--- config.mk ---
export PLATFORM = ihp-sg13g2
export DESIGN_NAME = step_sequencer_flat
export DESIGN_NICKNAME = d
export VERILOG_FILES = /design/src/rtl/step_seq_pkg.sv /design/src/rtl/step_sequencer_if.sv /design/src/rtl/tick_divider.sv /design/src/rtl/step_sequencer.sv /design/src/flat_wrapper.sv
export SDC_FILE = /design/constraint.sdc
export NUM_CORES = 1
export LEC_CHECK = 0
export ABC_CLOCK_PERIOD_IN_PS = 3800
export BUFFER_PORTS_ARGS = -buffer_cell sg13g2_buf_1
export CAP_MARGIN = 20
export CORE_MARGIN = 35
export CORE_UTILIZATION = 60
export CTS_CLUSTER_SIZE = 6
export DETAILED_ROUTE_END_ITERATION = 16
export PLACE_DENSITY = 0.93
export SYNTH_ARGS = -nofsm -noshare
export SYNTH_HDL_FRONTEND = slang
export SYNTH_HIERARCHICAL = 1
export SYNTH_SLANG_ARGS = --single-unit
--- constraint.sdc ---
create_clock -name clk -period 3.8 [get_ports clk]
set_input_delay 0.38 -clock clk [delete_from_list [all_inputs] [get_ports clk]]
set_output_delay 0.38 -clock clk [all_outputs]
set_load 0.01 [all_outputs]
--- src/rtl/step_seq_pkg.sv ---
// step_seq_pkg: shared constants for the step sequencer.
//   State encoding (also the value driven on mode), default widths, pulse counter width.
package step_seq_pkg;
  localparam logic [1:0] S_IDLE  = 2'd0;
  localparam logic [1:0] S_STEP  = 2'd1;
  localparam logic [1:0] S_BURST = 2'd2;
  localparam logic [1:0] S_RUN   = 2'd3;
  localparam int DIV_W_DEF   = 8;
  localparam int BURST_W_DEF = 4;
  localparam int CNT_W       = 16;
endpackage

--- src/rtl/step_sequencer_if.sv ---
// step_sequencer_if: request/enable bundle between the push-button front end and the sequencer.
//   master: drives stepReq, burstReq, runSw, burstLen, divisor; observes clkEn, busy, mode.
//   slave : the sequencer side.
//   stepCount exists only when STEP_SEQ_CNT_EN is defined.
interface step_sequencer_if import step_seq_pkg::*; #(
  parameter int DIV_W   = DIV_W_DEF,
  parameter int BURST_W = BURST_W_DEF
) ();
  logic               stepReq;
  logic               burstReq;
  logic               runSw;
  logic [BURST_W-1:0] burstLen;
  logic [DIV_W-1:0]   divisor;
  logic               clkEn;
  logic               busy;
  logic [1:0]         mode;
`ifdef STEP_SEQ_CNT_EN
  logic [CNT_W-1:0]   stepCount;
`endif
  modport master (
    output stepReq, burstReq, runSw, burstLen, divisor,
    input  clkEn, busy, mode
`ifdef STEP_SEQ_CNT_EN
    , input stepCount
`endif
  );
  modport slave (
    input  stepReq, burstReq, runSw, burstLen, divisor,
    output clkEn, busy, mode
`ifdef STEP_SEQ_CNT_EN
    , output stepCount
`endif
  );
endinterface

--- src/rtl/tick_divider.sv ---
// tick_divider: divide counter 0..div with captured divisor, shared by BURST and RUN.
//   clk, reset (async active-low)
//   load_i  : capture div_i and clear count
//   clr_i   : clear count
//   adv_i   : advance count, wrapping to 0 after terminal count
//   div_i   : divisor to capture
//   tc_o    : count equals captured divisor this cycle
//   tc_nxt_o: count will equal divisor next cycle (lets the caller register clkEn)
module tick_divider #(
  parameter int W = 8
) (
  input  logic         clk,
  input  logic         reset,
  input  logic         load_i,
  input  logic         clr_i,
  input  logic         adv_i,
  input  logic [W-1:0] div_i,
  output logic         tc_o,
  output logic         tc_nxt_o
);
  logic [W-1:0] cnt_q, cnt_d, div_q, div_d;
  assign tc_o     = cnt_q == div_q;
  assign tc_nxt_o = cnt_d == div_d;
  always_comb begin
    div_d = load_i ? div_i : div_q;
    cnt_d = (load_i || clr_i) ? '0 : adv_i ? (tc_o ? '0 : cnt_q + W'(1)) : cnt_q;
  end
  always_ff @(posedge clk or negedge reset)
    if (!reset) begin
      cnt_q <= '0;
      div_q <= '0;
    end else begin
      cnt_q <= cnt_d;
      div_q <= div_d;
    end
endmodule

--- src/rtl/step_sequencer.sv ---
// step_sequencer: clock-enable controller issuing single, burst or free-run clkEn pulses.
//   clk, reset (async active-low)
//   bus.slave: stepReq/burstReq pulses, runSw level, burstLen, divisor in;
//              clkEn (registered), busy, mode, and stepCount when STEP_SEQ_CNT_EN is defined.
module step_sequencer import step_seq_pkg::*; #(
  parameter int DIV_W   = DIV_W_DEF,
  parameter int BURST_W = BURST_W_DEF
) (
  input logic             clk,
  input logic             reset,
  step_sequencer_if.slave bus
);
  logic [1:0]         state_q, state_d;
  logic [BURST_W-1:0] rem_q, rem_d;
  logic               clk_en_q, clk_en_d;
  logic               load, clr, adv, tc, tc_nxt;
  tick_divider #(.W(DIV_W)) u_div (
    .clk     (clk),
    .reset   (reset),
    .load_i  (load),
    .clr_i   (clr),
    .adv_i   (adv),
    .div_i   (bus.divisor),
    .tc_o    (tc),
    .tc_nxt_o(tc_nxt)
  );
  always_comb begin
    state_d = state_q;
    rem_d   = rem_q;
    load    = 1'b0;
    clr     = 1'b0;
    adv     = 1'b0;
    case (state_q)
      S_IDLE:
        if (bus.runSw) begin
          state_d = S_RUN;
          load    = 1'b1;
        end else if (bus.burstReq) begin
          state_d = S_BURST;
          load    = 1'b1;
          rem_d   = bus.burstLen;
        end else if (bus.stepReq) state_d = S_STEP;
      S_STEP: state_d = S_IDLE;
      S_BURST: begin
        // rem_q==0 covers a zero-length burst: one busy cycle, no pulse
        if (rem_q == '0 || (tc && rem_q == BURST_W'(1))) begin
          state_d = S_IDLE;
          clr     = 1'b1;
        end else adv = 1'b1;
        rem_d = (tc && rem_q != '0) ? rem_q - BURST_W'(1) : rem_q;
      end
      default:
        if (!bus.runSw) begin
          state_d = S_IDLE;
          clr     = 1'b1;
        end else adv = 1'b1;
    endcase
    // clkEn is registered, so it is decided from next-cycle state and count
    clk_en_d = (state_d == S_STEP) ||
               (state_d == S_BURST && rem_d != '0 && tc_nxt) ||
               (state_d == S_RUN && tc_nxt);
  end
  always_ff @(posedge clk or negedge reset)
    if (!reset) begin
      state_q  <= S_IDLE;
      rem_q    <= '0;
      clk_en_q <= 1'b0;
    end else begin
      state_q  <= state_d;
      rem_q    <= rem_d;
      clk_en_q <= clk_en_d;
    end
  assign bus.clkEn = clk_en_q;
  assign bus.busy  = state_q != S_IDLE;
  assign bus.mode  = state_q;
`ifdef STEP_SEQ_CNT_EN
  logic [CNT_W-1:0] pulses_q;
  always_ff @(posedge clk or negedge reset)
    if (!reset) pulses_q <= '0;
    else if (clk_en_q) pulses_q <= pulses_q + CNT_W'(1);
  assign bus.stepCount = pulses_q;
`endif
endmodule

--- src/flat_wrapper.sv ---
// flat-port wrapper written by rule: the top's interface ports become plain ports
module step_sequencer_flat import step_seq_pkg::*;
#(
  parameter int DIV_W   = DIV_W_DEF,
  parameter int BURST_W = BURST_W_DEF
)
  (clk, reset, bus_stepReq, bus_burstReq, bus_runSw, bus_burstLen, bus_divisor, bus_clkEn, bus_busy, bus_mode);
  step_sequencer_if #(.DIV_W(DIV_W), .BURST_W(BURST_W)) bus_i ();
  input logic clk;
  input logic reset;
  input wire logic [$bits(bus_i.stepReq)-1:0] bus_stepReq;
  input wire logic [$bits(bus_i.burstReq)-1:0] bus_burstReq;
  input wire logic [$bits(bus_i.runSw)-1:0] bus_runSw;
  input wire logic [$bits(bus_i.burstLen)-1:0] bus_burstLen;
  input wire logic [$bits(bus_i.divisor)-1:0] bus_divisor;
  output wire logic [$bits(bus_i.clkEn)-1:0] bus_clkEn;
  output wire logic [$bits(bus_i.busy)-1:0] bus_busy;
  output wire logic [$bits(bus_i.mode)-1:0] bus_mode;
  assign bus_i.stepReq = bus_stepReq;
  assign bus_i.burstReq = bus_burstReq;
  assign bus_i.runSw = bus_runSw;
  assign bus_i.burstLen = bus_burstLen;
  assign bus_i.divisor = bus_divisor;
  assign bus_clkEn = bus_i.clkEn;
  assign bus_busy = bus_i.busy;
  assign bus_mode = bus_i.mode;
  step_sequencer #(.DIV_W(DIV_W), .BURST_W(BURST_W)) u_core (.clk(clk), .reset(reset), .bus(bus_i));
endmodule
--- ihp-sg13g2_excerpts/config.mk ---
# Excerpt of ihp-sg13g2/config.mk
# The design's config.mk overrides what is set with ?=.
export DONT_USE_CELLS += \
sg13g2_lgcp_1 \
sg13g2_sighold \
sg13g2_slgcp_1 \
sg13g2_dfrbp_2
export MIN_ROUTING_LAYER    ?= Metal2
export MAX_ROUTING_LAYER    ?= Metal5
--- ihp-sg13g2_excerpts/tech.lef ---
# Excerpt of ihp-sg13g2/lef/sg13g2_tech.lef
LAYER Metal2
  TYPE ROUTING ;
  DIRECTION VERTICAL ;
  PITCH 0.48 ;
  WIDTH 0.20 ;
END Metal2
LAYER Metal3
  TYPE ROUTING ;
  DIRECTION HORIZONTAL ;
  PITCH 0.42 ;
  WIDTH 0.20 ;
END Metal3
LAYER Metal4
  TYPE ROUTING ;
  DIRECTION VERTICAL ;
  PITCH 0.48 ;
  WIDTH 0.20 ;
END Metal4
LAYER Metal5
  TYPE ROUTING ;
  DIRECTION HORIZONTAL ;
  PITCH 0.42 ;
  WIDTH 0.20 ;
END Metal5
# Excerpt of ihp-sg13g2/lef/sg13g2_stdcell.lef
SITE CoreSite
  CLASS CORE ;
  SIZE 0.48 BY 3.78 ;
END CoreSite
--- ihp-sg13g2_excerpts/setRC.tcl ---
# Excerpt of ihp-sg13g2/setRC.tcl
# Resistance in kohm and capacitance in pF, per um of wire. Final timing uses extracted values instead.
set_layer_rc -layer Metal2 -resistance 2.53519E-03 -capacitance 1.69121E-04
set_layer_rc -layer Metal3 -resistance 1.54329E-03 -capacitance 1.82832E-04
set_layer_rc -layer Metal4 -resistance 6.31424E-04 -capacitance 1.66454E-04
set_layer_rc -layer Metal5 -resistance 6.84051E-04 -capacitance 8.57431E-05
set_wire_rc -signal -resistance 2.07259E-03 -capacitance 1.73072E-04
set_wire_rc -clock -resistance 2.48603E-03 -capacitance 1.44812E-04
--- ihp-sg13g2_excerpts/cells.lib ---
/* Excerpt of the cell library that the flow read, with its values unchanged. Cells: for some kinds
   of gate, the type with the most instances after synthesis of run 1. Some cells of the worst setup
   path after synthesis of run 1 are included. Delay tables are given for some arcs of that path,
   cut to the rows and columns near its slews and loads. Further tables are examples, with their
   first few index points only. Everything else is left out. */
/* ihp-sg13g2/lib/sg13g2_stdcell_typ_1p20V_25C.lib */
library (sg13g2_stdcell_typ_1p20V_25C) {
  delay_model : table_lookup;
  capacitive_load_unit (1,pf);
  leakage_power_unit : "1pW";
  time_unit : "1ns";
  voltage_unit : "1V";
  nom_temperature : 25;
  nom_voltage : 1.2;
  operating_conditions (sg13g2_stdcell_typ_1p20V_25C) {
    process : 1;
    temperature : 25;
    voltage : 1.2;
  }
  power_lut_template (POWER_7x7ds1) {
    variable_1 : input_transition_time;
    variable_2 : total_output_net_capacitance;
  }
  lu_table_template (TIMING_DELAY_7x7ds1) {
    variable_1 : input_net_transition;
    variable_2 : total_output_net_capacitance;
  }
  power_lut_template (passive_POWER_7x1ds1) {
    variable_1 : input_transition_time;
  }
  cell (sg13g2_and4_1) {
    area : 14.5152;
    pin (X) {
      direction : "output";
      function : "(A*B*C*D)";
      max_capacitance : 0.3;
      timing () {
        related_pin : "B";
        timing_sense : positive_unate;
        timing_type : combinational;
        cell_rise (TIMING_DELAY_7x7ds1) {
          index_1 ("0.0186, 0.0966, 0.174");
          index_2 ("0.001, 0.0234");
          values ( \
            "0.127583, 0.210797", \
            "0.157046, 0.240545", \
            "0.18056, 0.26552" \
          );
        }
      }
    }
    pin (A) {
      direction : "input";
      capacitance : 0.00236977;
    }
    pin (B) {
      direction : "input";
      capacitance : 0.00249579;
    }
    pin (C) {
      direction : "input";
      capacitance : 0.00249119;
    }
    pin (D) {
      direction : "input";
      capacitance : 0.00249915;
    }
  }
  cell (sg13g2_buf_1) {
    area : 7.2576;
    pin (X) {
      direction : "output";
      function : "A";
      max_capacitance : 0.3;
      timing () {
        related_pin : "A";
        timing_sense : positive_unate;
        timing_type : combinational;
        cell_rise (TIMING_DELAY_7x7ds1) {
          index_1 ("0.0186, 0.0966, 0.174");
          index_2 ("0.0234, 0.039, 0.0648");
          values ( \
            "0.115315, 0.158891, 0.230819", \
            "0.149228, 0.192875, 0.26469", \
            "0.170779, 0.214343, 0.286279" \
          );
        }
      }
    }
    pin (A) {
      direction : "input";
      capacitance : 0.00226339;
    }
  }
  cell (sg13g2_dfrbpq_1) {
    area : 48.9888;
    cell_leakage_power : 510.516;
    pin (Q) {
      direction : "output";
      function : "IQ";
      max_capacitance : 0.3;
      timing () {
        related_pin : "CLK";
        timing_sense : non_unate;
        timing_type : rising_edge;
        cell_rise (TIMING_DELAY_7x7ds1) {
          index_1 ("0.0186, 0.0966");
          index_2 ("0.001, 0.0234");
          values ( \
            "0.156312, 0.221556", \
            "0.193883, 0.259702" \
          );
        }
      }
    }
    pin (CLK) {
      direction : "input";
      capacitance : 0.00276968;
      internal_power () {
        rise_power (passive_POWER_7x1ds1) {
          index_1 ("0.0186, 0.0966");
          values ( \
            "0.0110468, 0.0106605" \
          );
        }
      }
    }
    pin (D) {
      direction : "input";
      capacitance : 0.00141962;
    }
    pin (RESET_B) {
      direction : "input";
      capacitance : 0.00508666;
    }
    ff (IQ,IQN) {
      clear : "RESET_B'";
      clocked_on : "CLK";
      next_state : "D";
    }
  }
  cell (sg13g2_inv_1) {
    area : 5.4432;
    pin (Y) {
      direction : "output";
      function : "!(A)";
      max_capacitance : 0.3;
      timing () {
        related_pin : "A";
        timing_sense : negative_unate;
        timing_type : combinational;
        cell_fall (TIMING_DELAY_7x7ds1) {
          index_1 ("0.0966, 0.174");
          index_2 ("0.001, 0.0234, 0.039");
          values ( \
            "0.0396842, 0.11785, 0.155482", \
            "0.0504068, 0.151895, 0.196172" \
          );
        }
      }
    }
    pin (A) {
      direction : "input";
      capacitance : 0.00286745;
    }
  }
  cell (sg13g2_nor2_1) {
    area : 7.2576;
    cell_leakage_power : 82.9235;
    pin (Y) {
      direction : "output";
      function : "!(A+B)";
      max_capacitance : 0.3;
    }
    pin (A) {
      direction : "input";
      capacitance : 0.00304068;
    }
    pin (B) {
      direction : "input";
      capacitance : 0.00291906;
    }
  }
  cell (sg13g2_o21ai_1) {
    area : 9.072;
    cell_leakage_power : 126.64;
    pin (Y) {
      direction : "output";
      function : "!((A1+A2)*B1)";
      max_capacitance : 0.3;
    }
    pin (A1) {
      direction : "input";
      capacitance : 0.00337155;
    }
    pin (A2) {
      direction : "input";
      capacitance : 0.0033406;
    }
    pin (B1) {
      direction : "input";
      capacitance : 0.00320963;
    }
  }
  cell (sg13g2_or3_1) {
    area : 12.7008;
    pin (X) {
      direction : "output";
      function : "(A+B+C)";
      max_capacitance : 0.3;
      timing () {
        related_pin : "B";
        timing_sense : positive_unate;
        timing_type : combinational;
        cell_rise (TIMING_DELAY_7x7ds1) {
          index_1 ("0.0966, 0.174");
          index_2 ("0.001, 0.0234");
          values ( \
            "0.100845, 0.168181", \
            "0.126526, 0.195142" \
          );
        }
      }
    }
    pin (A) {
      direction : "input";
      capacitance : 0.00259423;
    }
    pin (B) {
      direction : "input";
      capacitance : 0.00252763;
    }
    pin (C) {
      direction : "input";
      capacitance : 0.00240308;
    }
  }
  cell (sg13g2_xnor2_1) {
    area : 14.5152;
    cell_leakage_power : 194.767;
    pin (Y) {
      direction : "output";
      function : "!(A^B)";
      max_capacitance : 0.3;
      internal_power () {
        related_pin : "B";
        rise_power (POWER_7x7ds1) {
          index_1 ("0.0186, 0.0966, 0.174");
          index_2 ("0.001, 0.0234, 0.039");
          values ( \
            "0.00795466, 0.0079216, 0.00774113", \
            "0.00761747, 0.00777512, 0.00773681", \
            "0.00762305, 0.00778906, 0.00773407" \
          );
        }
      }
    }
    pin (A) {
      direction : "input";
      capacitance : 0.00562179;
    }
    pin (B) {
      direction : "input";
      capacitance : 0.00508831;
    }
  }
}
# --- Yosys cells after proc, flatten, opt, wreduce, memory -nomap -nowiden ---
# Index checks and enable logic that the tools add are counted.
word_totals:
  reg_bits: 23
  in_bits: 17
  output_inout_bits: 4
  word_cells: 53
classes:
  add_sub_neg: 2
  n_eq_ne: 8
  muxes: 23
  reduce_logical: 15
ops:
  columns: ["operator", "count"]
  rows:
  - ["8-bit 2-to-1 mux", 4]
  - ["8-bit equality test", 2]
  - ["4-bit 2-to-1 mux", 3]
  - ["2-bit 2-to-1 mux", 5]
  - ["8-bit by 1-bit adder with 8-bit output, second input constant", 1]
  - ["4-bit one-hot mux with 2 select lines", 1]
  - ["4-bit nonzero test", 2]
  - ["1-bit 2-to-1 mux", 7]
  - ["2-bit equality test, second input constant", 3]
  - ["2-bit one-hot mux with 3 select lines", 1]
  - ["1-bit logical AND", 5]
  - ["2-bit by 1-bit equality test with 1-bit output, second input constant", 2]
  - ["4-bit by 1-bit equality test with 1-bit output, second input constant", 1]
  - ["4-bit zero test", 1]
  - ["1-bit logical OR", 4]
  - ["1-bit one-hot mux with 2 select lines", 2]
  - ["4-bit by 1-bit subtractor with 4-bit output, second input constant", 1]
  - ["2-bit zero test", 1]
  - ["2-bit nonzero test", 1]
  - ["2-bit OR reduction", 1]

# --- Logic depth before layout (Yosys ltp) ---
# Gate-level depths: netlist of run 1.
depth:
  depth_word: 11
  mapped_depth: 20
  mapped_depth_nobuf: 18

# --- Cells and area by module ---
# Netlist of run 1, hierarchy kept.
by_module_without_submodules:
  columns: ["mod", "instances", "cells_per_inst", "area_each_um2"]
  rows:
  - ["tick_divider", 1, 141, 2224.3]
  - ["step_sequencer", 1, 69, 921.7]

# --- Worst setup path before layout of run 1 ---
# No wires, ideal clock.
synth_timing:
  path_type: "flip-flop to flip-flop"
  start: "register u_core.u_div.cnt_q[2]"
  end: "register u_core.clk_en_q, in the netlist u_core/bus.clkEn"
  setup_time_ns: 0.138
  arrival_ns: 2.134
  t_required_ns: 3.662
  slack_ns: 1.528
  stages_incl_launch_ff: 20
  path_buffers: 1
  path_cell_list: "dfrbpq_1 > xnor2_1 > nand4_1 > nor3_1 > nand2b_1 > nand2_1 > nor2_1 > a21oi_1 > and2_1 > nand3_1 > buf_1 > or3_1 > and4_1 > a21o_1 > a221oi_1 > a221oi_1 > inv_1 > o21ai_1 > a221oi_1 > a221oi_1"
synth_between:
  elab_chain_len: 11
synth_lines:
  columns: ["element", "line", "text"]
  rows:
  - ["start: declaration", "tick_divider.sv:21", "logic [W-1:0] cnt_q, cnt_d, div_q, div_d;"]
  - ["start signal: assignment", "tick_divider.sv:33", "cnt_q <= cnt_d;"]
  - ["8-bit equality test *", "tick_divider.sv:22", "assign tc_o = cnt_q == div_q;"]
  - ["net u_core.tc", "step_sequencer.sv:16", "logic load, clr, adv, tc, tc_nxt;"]
  - ["1-bit logical AND *", "step_sequencer.sv:46", "if (rem_q == '0 || (tc && rem_q == BURST_W'(1))) begin"]
  - ["1-bit logical OR *", "step_sequencer.sv:46", null]
  - ["1-bit 2-to-1 mux *", "step_sequencer.sv:46", null]
  - ["1-bit one-hot mux with 2 select lines *", "step_sequencer.sv:33", "case (state_q)"]
  - ["net u_core.adv", "step_sequencer.sv:16", null]
  - ["8-bit 2-to-1 mux * (2 in series)", "tick_divider.sv:26", "cnt_d = (load_i || clr_i) ? '0 : adv_i ? (tc_o ? '0 : cnt_q + W'(1)) : cnt_q;"]
  - ["8-bit equality test *", "tick_divider.sv:23", "assign tc_nxt_o = cnt_d == div_d;"]
  - ["net u_core.tc_nxt", "step_sequencer.sv:16", null]
  - ["1-bit logical AND", "step_sequencer.sv:60", "(state_d == S_BURST && rem_d != '0 && tc_nxt) ||"]
  - ["1-bit logical OR", "step_sequencer.sv:59", "clk_en_d = (state_d == S_STEP) ||"]
  - ["1-bit logical OR *", "step_sequencer.sv:60", null]
  - ["net u_core.clk_en_d", "step_sequencer.sv:15", "logic clk_en_q, clk_en_d;"]
  - ["end signal: assignment", "step_sequencer.sv:71", "clk_en_q <= clk_en_d;"]
  - ["end: declaration", "step_sequencer.sv:15", null]
# The timed path passes the listed nets; every way through them passes the cells marked *.

# --- Final worst setup path of run 1 ---
# Ends and elaborated chain as after synthesis.

# --- The excerpt's cells in the synthesized netlist of run 1 ---
synth_cell_usage:
  columns: ["cell_type", "count", "total_area_um2"]
  rows:
  - ["dfrbpq_1", 23, 1126.7]
  - ["nor2_1", 20, 145.2]
  - ["xnor2_1", 17, 246.8]
  - ["o21ai_1", 17, 154.2]
  - ["inv_1", 14, 76.2]
  - ["and4_1", 3, 43.5]
  - ["buf_1", 3, 21.8]
  - ["or3_1", 1, 12.7]
  - ["types not in the excerpt (24)", 112, 1318.9]
  - ["all cells", 210, 3146.0]

# --- Slew, load and delay along the worst setup path after synthesis of run 1 ---
# No wires, ideal clock.
synth_path_start:
  path_type: "flip-flop to flip-flop"
  launch_clk_at_ns: 0.0000
synth_arcs:
  columns: ["cell_type", "pins", "edge_in_out", "input_transition_ns", "load_pF", "arc_delay_ns", "t_out_ns"]
  rows:
  - ["dfrbpq_1", "CLK->Q", "rise->rise", 0.0000, 0.0226, 0.2102, 0.2102]
  - ["xnor2_1", "B->Y", "rise->rise", 0.1002, 0.0031, 0.1078, 0.3180]
  - ["nand4_1", "C->Y", "rise->fall", 0.0693, 0.0078, 0.1511, 0.4691]
  - ["nor3_1", "C->Y", "fall->rise", 0.1261, 0.0080, 0.1519, 0.6210]
  - ["nand2b_1", "A_N->Y", "rise->rise", 0.1505, 0.0060, 0.1150, 0.7360]
  - ["nand2_1", "A->Y", "rise->fall", 0.0433, 0.0121, 0.0868, 0.8227]
  - ["nor2_1", "B->Y", "fall->rise", 0.0841, 0.0030, 0.0671, 0.8898]
  - ["a21oi_1", "B1->Y", "rise->fall", 0.0560, 0.0053, 0.0450, 0.9348]
  - ["and2_1", "B->X", "fall->fall", 0.0632, 0.0219, 0.1353, 1.0701]
  - ["nand3_1", "B->Y", "fall->rise", 0.0762, 0.0023, 0.0542, 1.1243]
  - ["buf_1", "A->X", "rise->rise", 0.0390, 0.0269, 0.1340, 1.2584]
  - ["or3_1", "B->X", "rise->rise", 0.1180, 0.0114, 0.1393, 1.3976]
  - ["and4_1", "B->X", "rise->rise", 0.0586, 0.0027, 0.1490, 1.5466]
  - ["a21o_1", "B1->X", "rise->rise", 0.0400, 0.0066, 0.0790, 1.6256]
  - ["a221oi_1", "B2->Y", "rise->fall", 0.0431, 0.0030, 0.0678, 1.6934]
  - ["a221oi_1", "A2->Y", "fall->rise", 0.0737, 0.0060, 0.1845, 1.8779]
  - ["inv_1", "A->Y", "rise->fall", 0.1441, 0.0031, 0.0550, 1.9329]
  - ["o21ai_1", "B1->Y", "fall->rise", 0.0383, 0.0029, 0.0393, 1.9722]
  - ["a221oi_1", "B1->Y", "rise->fall", 0.0749, 0.0028, 0.0766, 2.0488]
  - ["a221oi_1", "C1->Y", "fall->rise", 0.0780, 0.0014, 0.0856, 2.1344]
synth_path_end:
  arrival_ns: 2.1344
  t_required_ns: 3.6621
  slack_ns: 1.5277

==> summary.md, run 1 <==
| Metric | Value |
|---|---|
| Final Cycle Share | 74.7% |
| Clock skew | 0.00384 ns |
| Cell Area, Synth | 3150 um^2 |
| WS Path Type | flop to flop |
| Minimum clock period | 2.84 ns |
| Die Y | 142 um |
| Largest net degree at the start of global routing | 9 |
| CP startpoint | u_core/u_div/cnt_q[2] |
| CP max stage cell | nand3_1 |
| Final Wtd Congestion | 0.500 |
| Cell depth of the worst setup path | 18 |
| Setup crit end kind | flop |
| Setup violators final | 0 |
| Post-Syn Nets | about 230 |
| CTS tree | done |
| WL final | between 5 and 6 mm |
| First-pass GRT wire length | 9.76 mm |
| CTS sink cnt | 23 |
| Synth Flop Type | dfrbpq_1 |
| PostCTS Resize Cnt | 0 |
| # IOs | 21 |
| CTS root buf | buf_4 |
| Post-DP HPWL | around 4.9 mm |
| Slew headroom | 80.0% |
| Final hold vios | 0 |
| Critical Path Max Stage Delay | 0.32 ns |
| Worst-path maximum fanout | 8 |
| CP top delay family | simple AND/OR/NAND/NOR gates |
| Port Buffers | 20 |
| R2R setup slack | 0.96 ns |
| MaxCap Viol Count | 0 |
| Worst Path Required | 3.85 ns |
| Vias per cell | 6.78 |
| Top area cells in the synthesized netlist | dfrbpq_1, xnor2_1, o21ai_1, nor2_1, mux2_1 |
| Peak VDD IR | between 5 and 6 mV |
| Initial Util | 64.2% |
| Setup tns final | 0 ns |
| Hold_ws | 0.358 ns |
| Number of diodes | 0 |
| DRC marker count from the first detailed-route iteration | ~120 |
| Number of global-route vias before repair | 1,600 |
| Largest area contributor in the netlist | dfrbpq_1 |
| Fraction of layout instances using a drive strength above 1 | 3.35% |
| Outcome | finished clean |
| Max-slew violations | 0 |
| Hold Buf Count CTS | 0 |
| Mux cell area share after synthesis | 4.67% |
| Fin area | roughly 3300 um^2 |
| Worst skew pair latency | ~0.19 ns |
| Distinct cells, synth | 32 |
| Power per Cell Area | 343 nW/um^2 |
| P_leak | 115 nW |
| Main combinational cell family by area after synthesis | simple AND/OR/NAND/NOR gates |
| Register area share after synthesis | 35.8% |
| Final ANT Viol Nets | 0 |
| Die ar. | 20,300 um^2 |
| FF-to-FF Start | u_core/u_div/cnt_q[2] |
| Cell Area, Placed | ~3200 um^2 |
| FF+latch count, synth | 23 |
| H-Tree Depth | 2 |
| Worst Reg-to-Reg Cells | 18 |
| Cell chain of the critical path | xnor2_1 -> nand4_1 -> nor3_1 -> nand2b_1 -> nand2_1 -> nor2_1 -> a21oi_1 -> and2_1 -> nand3_1 -> nor3_1 -> xor2_1 -> nor4_1 -> a221oi_1 -> a221oi_1 -> inv_1 -> o21ai_1 -> a221oi_1 -> a221oi_1 |
| Top cell by count, worst path | a221oi_1 |
| Slew @ Worst Pin | 0.501 ns |
| Post-CTS setup buffer count | 0 |
| Die W | 142 um |
| Core area | 4900 um^2 |
| XOR/XNOR Fraction of Synth Area | 10.2% |
| Longest Clk Path Bufs | 2 |
| Worst-path clk slew | 0.04 ns |
| Gr ovfl total | 0 |
| Num CTS Buffers | 5 |
| HP Class | input pin to asynchronous set/reset pin |
| Total Nets Final | 257 |
| RSZ-0062 raised after global routing | false |
| Simple-gate share of the synthesized area | 27.9% |
| Compound-Gate Fraction of Synth Area | 14.4% |
| Tot GR Track Use | 4.21% |
| Mean area per synthesized cell | 15.0 um^2 |
| P&R area growth vs syn | 4.96% |
| Antenna violations before repair | 0 |
| CP Capture Point | u_core/bus.clkEn |
| Maximum achievable frequency | between 300 and 400 MHz |
| Tap cells | 0 |
| Synthesis Warnings | 5 |
| DRC Markers | 0 |
| Buffer and inverter count on the worst path | 1 |
| Worst setup SP type | flop |
| Vias | 1,620 |
| Placement Rows | 18 |
| Critical Path AT | 2.89 ns |
| R2r endpoint | u_core/bus.clkEn |
| Yosys top cell area share | 35.8% |
| Max-fanout violation count | 0 |
| Pre-antenna DRT Iters | 4 |
| Routed length per instance | roughly 25 um |
| Mapped Cells | 210 |
## through the flow
stage                     setup WS [ns]  power, mW  util (%)  cells
final                             0.963       1.13      67.4    239
after global routing              0.662       1.20      67.4    239
after CTS                          1.02       1.13      67.4    239
after detailed placement           1.01       1.03      65.8    233
after global placement             1.22       1.01      65.8    233
after floorplan                    1.53      0.939         -    210
## cells by family (layout without fill, tap and decap cells)
logic type                count (synthesis)  count (layout)
AOI/OAI and AO/OA                        43              43
and+or+nand+nor                          92              92
xor gates and xnor gates                 22              22
muxes                                     8               8
DFF                                      23              23
buffers and inverters                    22              51
## power by group
part / total, mW / internal (mW) / switching (mW)
registers: 0.523 / 0.460 / 0.0627
clock network: 0.102 / 0.0493 / 0.0528
logic: 0.508 / 0.223 / 0.285
## synth_stat cells, types with 4 or more instances
library cell,n
a21oi_1,11
nand3_1,4
a22oi_1,4
nor3_1,9
nand2_1,8
nor2_1,20
xor2_1,5
and2_1,7
xnor2_1,17
o21ai_1,17
mux2_1,7
inv_1,14
nand2b_1,8
nor4_1,5
nand4_1,6
and3_1,7
nor2b_1,4
a221oi_1,8
dfrbpq_1,23
## layout by cell type, fill, tap and decap left out, drive strengths merged, types with 6 or more instances in the layout
| cell | count |
|---|---|
| inv | 15 |
| o21ai | 17 |
| dfrbpq | 23 |
| a21oi | 11 |
| and2 | 7 |
| a221oi | 8 |
| nand2 | 9 |
| xnor2 | 17 |
| nor2 | 20 |
| buf | 36 |
| nand4 | 6 |
| nand2b | 9 |
| mux2 | 8 |
| nor3 | 9 |
| and3 | 7 |
## area by class of cell
class | count | area (um^2)
clock buffer | 5 | 72.6
clock inverter | 1 | 5.44
fill | 248 | 1600
inverter | 14 | 76.2
multi-input combinational | 165 | 1800
sequential | 23 | 1130
timing repair buffer | 31 | 225
## worst min-delay path by stage
stage                             to  cells past startpoint  slack (ns)
5_1_grt              u_core/rem_q[1]                      1        0.34
3_5_place_dp   u_core/u_div/div_q[0]                      1        0.36
6_report             u_core/rem_q[1]                      1        0.36
3_3_place_gp   u_core/u_div/div_q[0]                      1        0.35
4_1_cts              u_core/rem_q[1]                      1        0.35
2_1_floorplan        u_core/rem_q[3]                      2        0.32
## routing by layer
metal	track usage [%]	wire length [um]	up-vias
Metal5	0	0	-
Metal4	0.0894	323	0
Metal3	6.33	2630	63
Metal2	10.9	3030	738
Metal1	-	-	819
## flip-flops by register name (all words and copies together), names as in the netlist
signal              count
u_core/u_div/cnt_q      8
u_core/u_div/div_q      8
u_core/rem_q            4
u_core/bus.mode         2
u_core/bus.clkEn        1
## worst reg2reg max path: cells and delay by family, from the launching register on
family	cells	stage delay [ns]
AND/OR/NAND/NOR	9	1.39
AO/OA/AOI/OAI	6	0.69
XOR/XNOR	2	0.32
flip-flops	1	0.24
buffers and inverters	1	0.06
Note: power is estimated with default switching activity, not from simulation.
==> inputs of run 2 (changes only) <==
--- a/config.mk
+++ b/config.mk
@@ -5,14 +5,14 @@
 export SDC_FILE = /design/constraint.sdc
 export NUM_CORES = 1
 export LEC_CHECK = 0
-export ABC_CLOCK_PERIOD_IN_PS = 3800
+export ABC_CLOCK_PERIOD_IN_PS = 2400
 export BUFFER_PORTS_ARGS = -buffer_cell sg13g2_buf_1
 export CAP_MARGIN = 20
 export CORE_MARGIN = 35
-export CORE_UTILIZATION = 60
+export CORE_UTILIZATION = 54
 export CTS_CLUSTER_SIZE = 6
 export DETAILED_ROUTE_END_ITERATION = 16
-export PLACE_DENSITY = 0.93
+export PLACE_DENSITY = 0.89
 export SYNTH_ARGS = -nofsm -noshare
 export SYNTH_HDL_FRONTEND = slang
 export SYNTH_HIERARCHICAL = 1
==> constraint.sdc (replaced) <==
create_clock -name clk -period 2.4 [get_ports clk]
set_input_delay 0.24 -clock clk [delete_from_list [all_inputs] [get_ports clk]]
set_output_delay 0.24 -clock clk [all_outputs]
set_load 0.01 [all_outputs]
==> run 2 against run 1 <==
Compared with the run above:
- the flow now finishes with violations (setup timing)
- sequential power grew 56%
- die area grew 5.6%
- clock skew is essentially flat
- final cell count grew 13%
- utilization shrank 1.2 points
- non-clock buffer count grew 32
- sequential share of layout area shrank 2.5 points
- clock power grew 56%
- combinational power grew 85%
- maximum frequency grew 14%
- via count grew 9.5%
- largest power group is now combinational cells
==> summary.md, run 2 (synthesis results as in run 1) <==
| Metric | Value |
|---|---|
| HP Class | input pin to flop |
| Initial Util | 57.8% (-6.5 points) |
| Largest net degree at the start of global routing | 9 (unchanged) |
| WS Path Type | flop to flop |
| Final ANT Viol Nets | 0 (unchanged) |
| Worst-path clk slew | 0.04 ns (about the same) |
| Area of all sequential standard cells | 1140 um^2 (+1.3%) |
| Final Wtd Congestion | 0.505 (+1.1%) |
| Final WS setup | -0.0796 ns (-1.04 ns) |
| DRC Markers | 0 (unchanged) |
| DRC marker count from the first detailed-route iteration | 126 (+4.1%) |
| Cell Area, Placed | 3310 um^2 (+2.8%) |
| Buffer and inverter count on the worst path | 3 (+2) |
| Die W | 146 um (+2.8%) |
| Multi-input gate area | 1850 um^2 (+2.9%) |
| Clock skew | 0.00340 ns (-0.000436 ns) |
| MaxCap Viol Count | 0 (unchanged) |
| Fraction of layout instances using a drive strength above 1 | 10.3% (+7.0 points) |
| R2R setup slack | -0.08 ns (-1.04 ns) |
| Placement Rows | 19 (+1) |
| Critical Path Max Stage Delay | 0.21 ns (-0.11 ns) |
| FF-to-FF Start | u_core/u_div/div_q[5] |
| Port Buffers | 20 (unchanged) |
| Antenna violations before repair | 0 (unchanged) |
| Final cell count without fillers | 271 (+13%) |
| Top cell by count, worst path | a221oi_1 |
| Setup violators final | 1 (+1) |
| Die ar. | 21,400 um^2 (+5.6%) |
| Number of global-route vias before repair | 1,627 (+1.7%) |
| # IOs | 21 (unchanged) |
| Worst-path maximum fanout | 5 (-3) |
| CP top delay family | simple AND/OR/NAND/NOR gates |
| Critical Path AT | 2.53 ns (-0.36 ns) |
| Setup crit end kind | flop |
| Routed length per instance | 24.8 um (-0.92%) |
| Max-slew violations | 0 (unchanged) |
| Final hold vios | 0 (unchanged) |
| DR WL Metal4 | 444 um (+37%) |
| Num CTS Buffers | 5 (unchanged) |
| Cell chain of the critical path | xnor2_1 -> nand4_1 -> nor3_2 -> nand2b_1 -> nand2_2 -> nor2_2 -> a21oi_2 -> and2_1 -> nand3_1 -> buf_2 -> buf_1 -> nand3_1 -> a21oi_1 -> o21ai_1 -> a21o_1 -> a221oi_1 -> inv_1 -> o21ai_1 -> a221oi_1 -> a221oi_1 |
| Failing checks | setup timing |
| Tot GR Track Use | 3.98% (-0.24 points) |
| P&R area growth vs syn | 14.6% |
| Worst skew pair latency | 0.19 ns (about the same) |
| WL Metal2 | 3.48 mm (+15%) |
| Slew headroom | 89.2% (+9.1 points) |
| Highest-count cells in the layout ignoring fill and taps | buf_1, nor2_1, xnor2_1, o21ai_1 |
| Final Cycle Share | 103% (+29 points) |
| Maximum achievable frequency | 403 MHz (+14%) |
| CTS sink cnt | 23 (unchanged) |
| Cell depth of the worst setup path | 20 (+2) |
| Tap cells | 0 (unchanged) |
| Filler Cell Count | 272 (+9.7%) |
| Number of diodes | 0 (unchanged) |
| Routed length on Metal3 | 2.80 mm (+6.5%) |
| Max-fanout violation count | 0 (unchanged) |
| Outcome | complete, but fails checks |
| Vias per cell | 6.55 (-3.4%) |
| Biggest registers after layout | u_core/u_div/cnt_q (8), u_core/u_div/div_q (8), u_core/rem_q (4) |
| Core area | 5450 um^2 (+11%) |
| Worst Reg-to-Reg Cells | 20 (+2) |
| Placed cells | 245 (+5.2%) |
| WL final | 6.72 mm (+12%) |
| Commonest non-fill, non-tap cell in the layout | buf_1 |
| R2r endpoint | u_core/bus.clkEn |
| Total Nets Final | 289 (+12%) |
| H-Tree Depth | 2 (unchanged) |
| P_leak | 133 nW (+16%) |
| CP Capture Point | u_core/bus.clkEn |
| Post-DP HPWL | 4.97 mm (+2.3%) |
| Longest Clk Path Bufs | 2 (unchanged) |
| Vias | 1,774 (+9.5%) |
| Slew @ Worst Pin | 0.272 ns (-0.229 ns) |
| Peak VDD IR | 4.83 mV (-12%) |
| CTS tree | done |
| Die Y | 146 um (+2.8%) |
| RSZ-0062 raised after global routing | true |
| CTS root buf | buf_4 |
| Pre-antenna DRT Iters | 4 (unchanged) |
| Worst Path Required | 2.45 ns (-1.40 ns) |
| Gr ovfl total | 0 (unchanged) |
| Fin area | 3610 um^2 (+9.2%) |
| CP startpoint | u_core/u_div/div_q[5] |
| CP max stage cell | dfrbpq_2 |
| First-pass GRT wire length | 10.0 mm (+2.9%) |
| Power per Cell Area | 531 nW/um^2 (+55%) |
| Minimum clock period | 2.48 ns (-0.358 ns) |
| Worst setup SP type | flop |
## run 2: worst min path at each step
stage	from	endpoint	slack [ns]	depth (start not counted)
global route	bus_burstLen[3]	u_core/rem_q[3]	0.26	3
global placement	u_core/u_div/div_q[6]	u_core/u_div/div_q[6]	0.35	1
finish	bus_burstLen[3]	u_core/rem_q[3]	0.26	3
detailed placement	u_core/u_div/div_q[6]	u_core/u_div/div_q[6]	0.35	1
floorplan	u_core/rem_q[3]	u_core/rem_q[3]	0.32	2
CTS	bus_burstLen[3]	u_core/rem_q[3]	0.25	3
## run 2: worst min-delay path: stages
cell     delay (ns)
buf_1          0.05
nand4_1        0.05
o21ai_1        0.07
## run 2: final cells by class
type	count	share of cell area, %
timing repair buffer	63	12.8
inverter	14	2.11
clock buffer	5	2.01
clock inverter	1	0.151
multi-input combinational	165	51.3
sequential	23	31.6
## run 2: power by group
part           switching [mW]  total, mW  internal [mW]
combinational           0.527      0.938          0.411
sequential             0.0806      0.818          0.738
clock                  0.0809      0.159         0.0780
total                   0.688       1.92           1.23
## run 2: repair_timing
| item | in CTS | in global routing |
|---|---|---|
| endpoints found under the setup margin | 1 | 1 |
| setup buffers | 3 | 17 |
| pin swaps | 3 | 20 |
| hold buffers | 0 | 0 |
| gates resized for setup | 3 | 15 |
## run 2: metrics by stage
step	total power, mW	util, %	hold WS, ns	TNS, ns	worst slack (ns)
after floorplan	1.49	-	0.318	0	0.128
after global placement	1.63	60.8	0.347	0	0.0363
after detailed placement	1.65	60.8	0.350	-0.0660	-0.0660
after CTS	1.83	62.9	0.252	0	0.0163
after global routing	2.03	66.2	0.264	-0.230	-0.230
final	1.92	66.2	0.262	-0.0796	-0.0796
## run 2: metal layers
metal | global-route usage (%) | up-vias | part of all wire [%]
Metal2 | 10.2 | 799 | 52
Metal4 | 0 | 0 | 6.6
Metal1 | - | 888 | -
Metal5 | 0 | - | 0
Metal3 | 6.16 | 87 | 42
==> inputs of run 3 (changes only) <==
==> constraint.sdc (replaced) <==
create_clock -name clk -period 2.4 [get_ports clk]
set_input_delay 0.24 -clock clk [delete_from_list [all_inputs] [get_ports clk]]
set_output_delay 0.24 -clock clk [all_outputs]
set_load 0.1 [all_outputs]
==> run 3 against run 2 <==
Compared with the run above:
- the flow now finishes without violations
- worst hold slack worse by 0.0085 ns
- combinational power rose by 6.1%
- worst setup slack better by 0.11 ns
- maximum frequency increased by 4.5%
- sequential share of layout area increased by 0.32 points
- sequential power is 0.7% lower
- power up 2.6%
- first-iteration DRC count down 20%
- final cell count shrank 3.3%
- via count down 6.4%
- clock power hardly changed
- global-route usage fell by 0.24 points
- largest power group unchanged
- highest routed layer unchanged
==> summary.md, run 3 (synthesis results as in run 1) <==
| Metric | Value |
|---|---|
| Outcome | finished clean |
| P&R area growth vs syn | 13.0% |
| Worst skew pair latency | 0.20 ns (about the same) |
| Maximum achievable frequency | 421 MHz (+4.5%) |
| CTS sink cnt | 23 (unchanged) |
| Final hold vios | 0 (unchanged) |
| Vias | 1,661 (-6.4%) |
| Setup violators final | 0 (-1) |
| Cell Area, Placed | 3310 um^2 (unchanged) |
| Longest Clk Path Bufs | 2 (unchanged) |
| Critical Path Max Stage Delay | 0.23 ns (+0.02 ns) |
| WHS Path Cells | 3 (unchanged) |
| Minimum clock period | 2.37 ns (-0.106 ns) |
| Tap cells | 0 (unchanged) |
| Final Cycle Share | 98.9% (-4.4 points) |
| DR top layer | Metal4 |
| Largest net degree at the start of global routing | 9 (unchanged) |
| Worst Reg-to-Reg Cells | 19 (-5.0%) |
| Final WS setup | 0.0265 ns (+0.106 ns) |
| WL Metal2 | 3.22 mm (-7.5%) |
| Fin area | 3550 um^2 (-1.5%) |
| Hold_ws | 0.254 ns (-0.00852 ns) |
| MaxCap Viol Count | 0 (unchanged) |
| Finished Core Util | 65.3% (-0.97 points) |
| Max-fanout violation count | 0 (unchanged) |
| Worst-path maximum fanout | 5 (unchanged) |
| Peak VDD IR | 6.85 mV (+42%) |
| Fraction of layout instances using a drive strength above 1 | 11.1% (+0.74 points) |
| Core area | 5450 um^2 (unchanged) |
| DP Worst Slack | 0.0308 ns (+0.0968 ns) |
| Worst Path Required | 2.45 ns (about the same) |
| Die W | 146 um (unchanged) |
| Routed length on Metal3 | 2.59 mm (-7.4%) |
| CTS tree | done |
| HP Class | input pin to flop |
| Die ar. | 21,400 um^2 (unchanged) |
| Cell chain of the critical path | xnor2_1 -> nand4_1 -> nor3_2 -> nand2b_1 -> nand2_2 -> nor2_2 -> a21oi_2 -> and2_2 -> nand3_1 -> nor3_2 -> xor2_1 -> buf_1 -> nor4_2 -> a221oi_1 -> a221oi_1 -> inv_1 -> o21ai_1 -> a221oi_1 -> a221oi_1 |
| Gr ovfl total | 0 (unchanged) |
| # IOs | 21 (unchanged) |
| DRC Markers | 0 (unchanged) |
| Highest-count cells in the layout ignoring fill and taps | buf_1, nor2_1, dfrbpq_1, xnor2_1, o21ai_1 |
| DRC marker count from the first detailed-route iteration | 101 (-20%) |
| Tot GR Track Use | 3.73% (-0.24 points) |
| CP max stage cell | nand4_1 |
| Total Nets Final | 280 (-3.1%) |
| WS Path Type | flop to flop |
| Number of global-route vias before repair | 1,558 (-4.2%) |
| CTS root buf | buf_4 |
| WL final | 6.20 mm (-7.7%) |
| Placement Rows | 19 (unchanged) |
| Vias per cell | 6.34 (-3.2%) |
| Top cell by count, worst path | a221oi_1 |
| First-pass GRT wire length | 9.37 mm (-6.7%) |
| Hold Buf Count CTS | 0 (unchanged) |
| Max-slew violations | 0 (unchanged) |
| RSZ-0062 raised after global routing | true |
| Worst setup SP type | flop |
| Biggest registers after layout | u_core/u_div/cnt_q (8), u_core/u_div/div_q (8), u_core/rem_q (4) |
| Clock skew | 0.00713 ns (+0.00373 ns) |
| Worst-path clk slew | 0.04 ns (about the same) |
| Slew headroom | 82.9% (-6.3 points) |
| Setup crit end kind | flop |
| Slew @ Worst Pin | 0.429 ns (+0.157 ns) |
| Die Y | 146 um (unchanged) |
| Pre-antenna DRT Iters | 4 (unchanged) |
| Commonest non-fill, non-tap cell in the layout | buf_1 |
| Power Total | 1.97 mW (+2.6%) |
| Routed length per instance | 23.7 um (-4.5%) |
| P_leak | 135 nW (+1.5%) |
| Critical Path AT | 2.43 ns (-0.10 ns) |
| H-Tree Depth | 2 (unchanged) |
| Initial Util | 57.8% (unchanged) |
| Port Buffers | 20 (unchanged) |
| Final Wtd Congestion | 0.506 (+0.16%) |
| DR WL Metal4 | 396 um (-11%) |
| Post-DP HPWL | 4.85 mm (-2.3%) |
| Power per Cell Area | 553 nW/um^2 (+4.2%) |
| Antenna violations before repair | 0 (unchanged) |
| Final ANT Viol Nets | 0 (unchanged) |
| Number of diodes | 0 (unchanged) |
| Num CTS Buffers | 5 (unchanged) |
==> run 3: final cells by class <==
type / instances / area, um^2
inverter: 14 / 76.2
timing repair buffer: 54 / 406
fill: 285 / 1890
clock buffer: 5 / 72.6
sequential: 23 / 1140
multi-input combinational: 165 / 1860
clock inverter: 1 / 5.44
==> run 3: critical path: cells and delay by family, from the launching register on <==
family / cells / cell delay [ns]
AO/OA/AOI/OAI: 6 / 0.60
XOR/XNOR: 2 / 0.26
buffers and inverters: 2 / 0.16
flip-flops: 1 / 0.19
AND/OR/NAND/NOR: 9 / 1.03
==> run 3: per-stage QoR <==
stage / cells / setup TNS [ns]
3_5_place_dp: 245 / 0
2_1_floorplan: 210 / 0
6_report: 262 / 0
5_1_grt: 262 / -0.122
3_3_place_gp: 245 / 0
4_1_cts: 251 / 0
==> run 3: worst paths after layout <==
| path | start | to | slack (ns) |
|---|---|---|---|
| worst max-delay path | u_core/u_div/cnt_q[2] | u_core/bus.clkEn | 0.03 |
| worst min-delay path | bus_burstLen[3] | u_core/rem_q[3] | 0.25 |
| worst max register to register | u_core/u_div/cnt_q[2] | u_core/bus.clkEn | 0.03 |
| worst min register to register | u_core/rem_q[3] | u_core/rem_q[3] | 0.37 |
| max in group asynchronous | reset | u_core/u_div/div_q[5] | 1.57 |
| min in group asynchronous | reset | u_core/u_div/cnt_q[4] | 0.33 |
==> run 3: layer usage <==
layer | global-route usage [%] | vias to the layer above
Metal1 | - | 866
Metal2 | 9.33 | 737
Metal3 | 5.90 | 58
Metal4 | 0.0613 | 0
Metal5 | 0 | -
==> run 3: repair_timing <==
item                                    CTS  global route
setup buffers                             0            11
gates resized for setup                   0            18
endpoints found under the setup margin    0             1
==> run 3: power by group <==
part / switching, mW / internal, mW
Sequential: 0.0792 / 0.733
Clock: 0.0812 / 0.0780
Combinational: 0.598 / 0.397
Total: 0.758 / 1.21
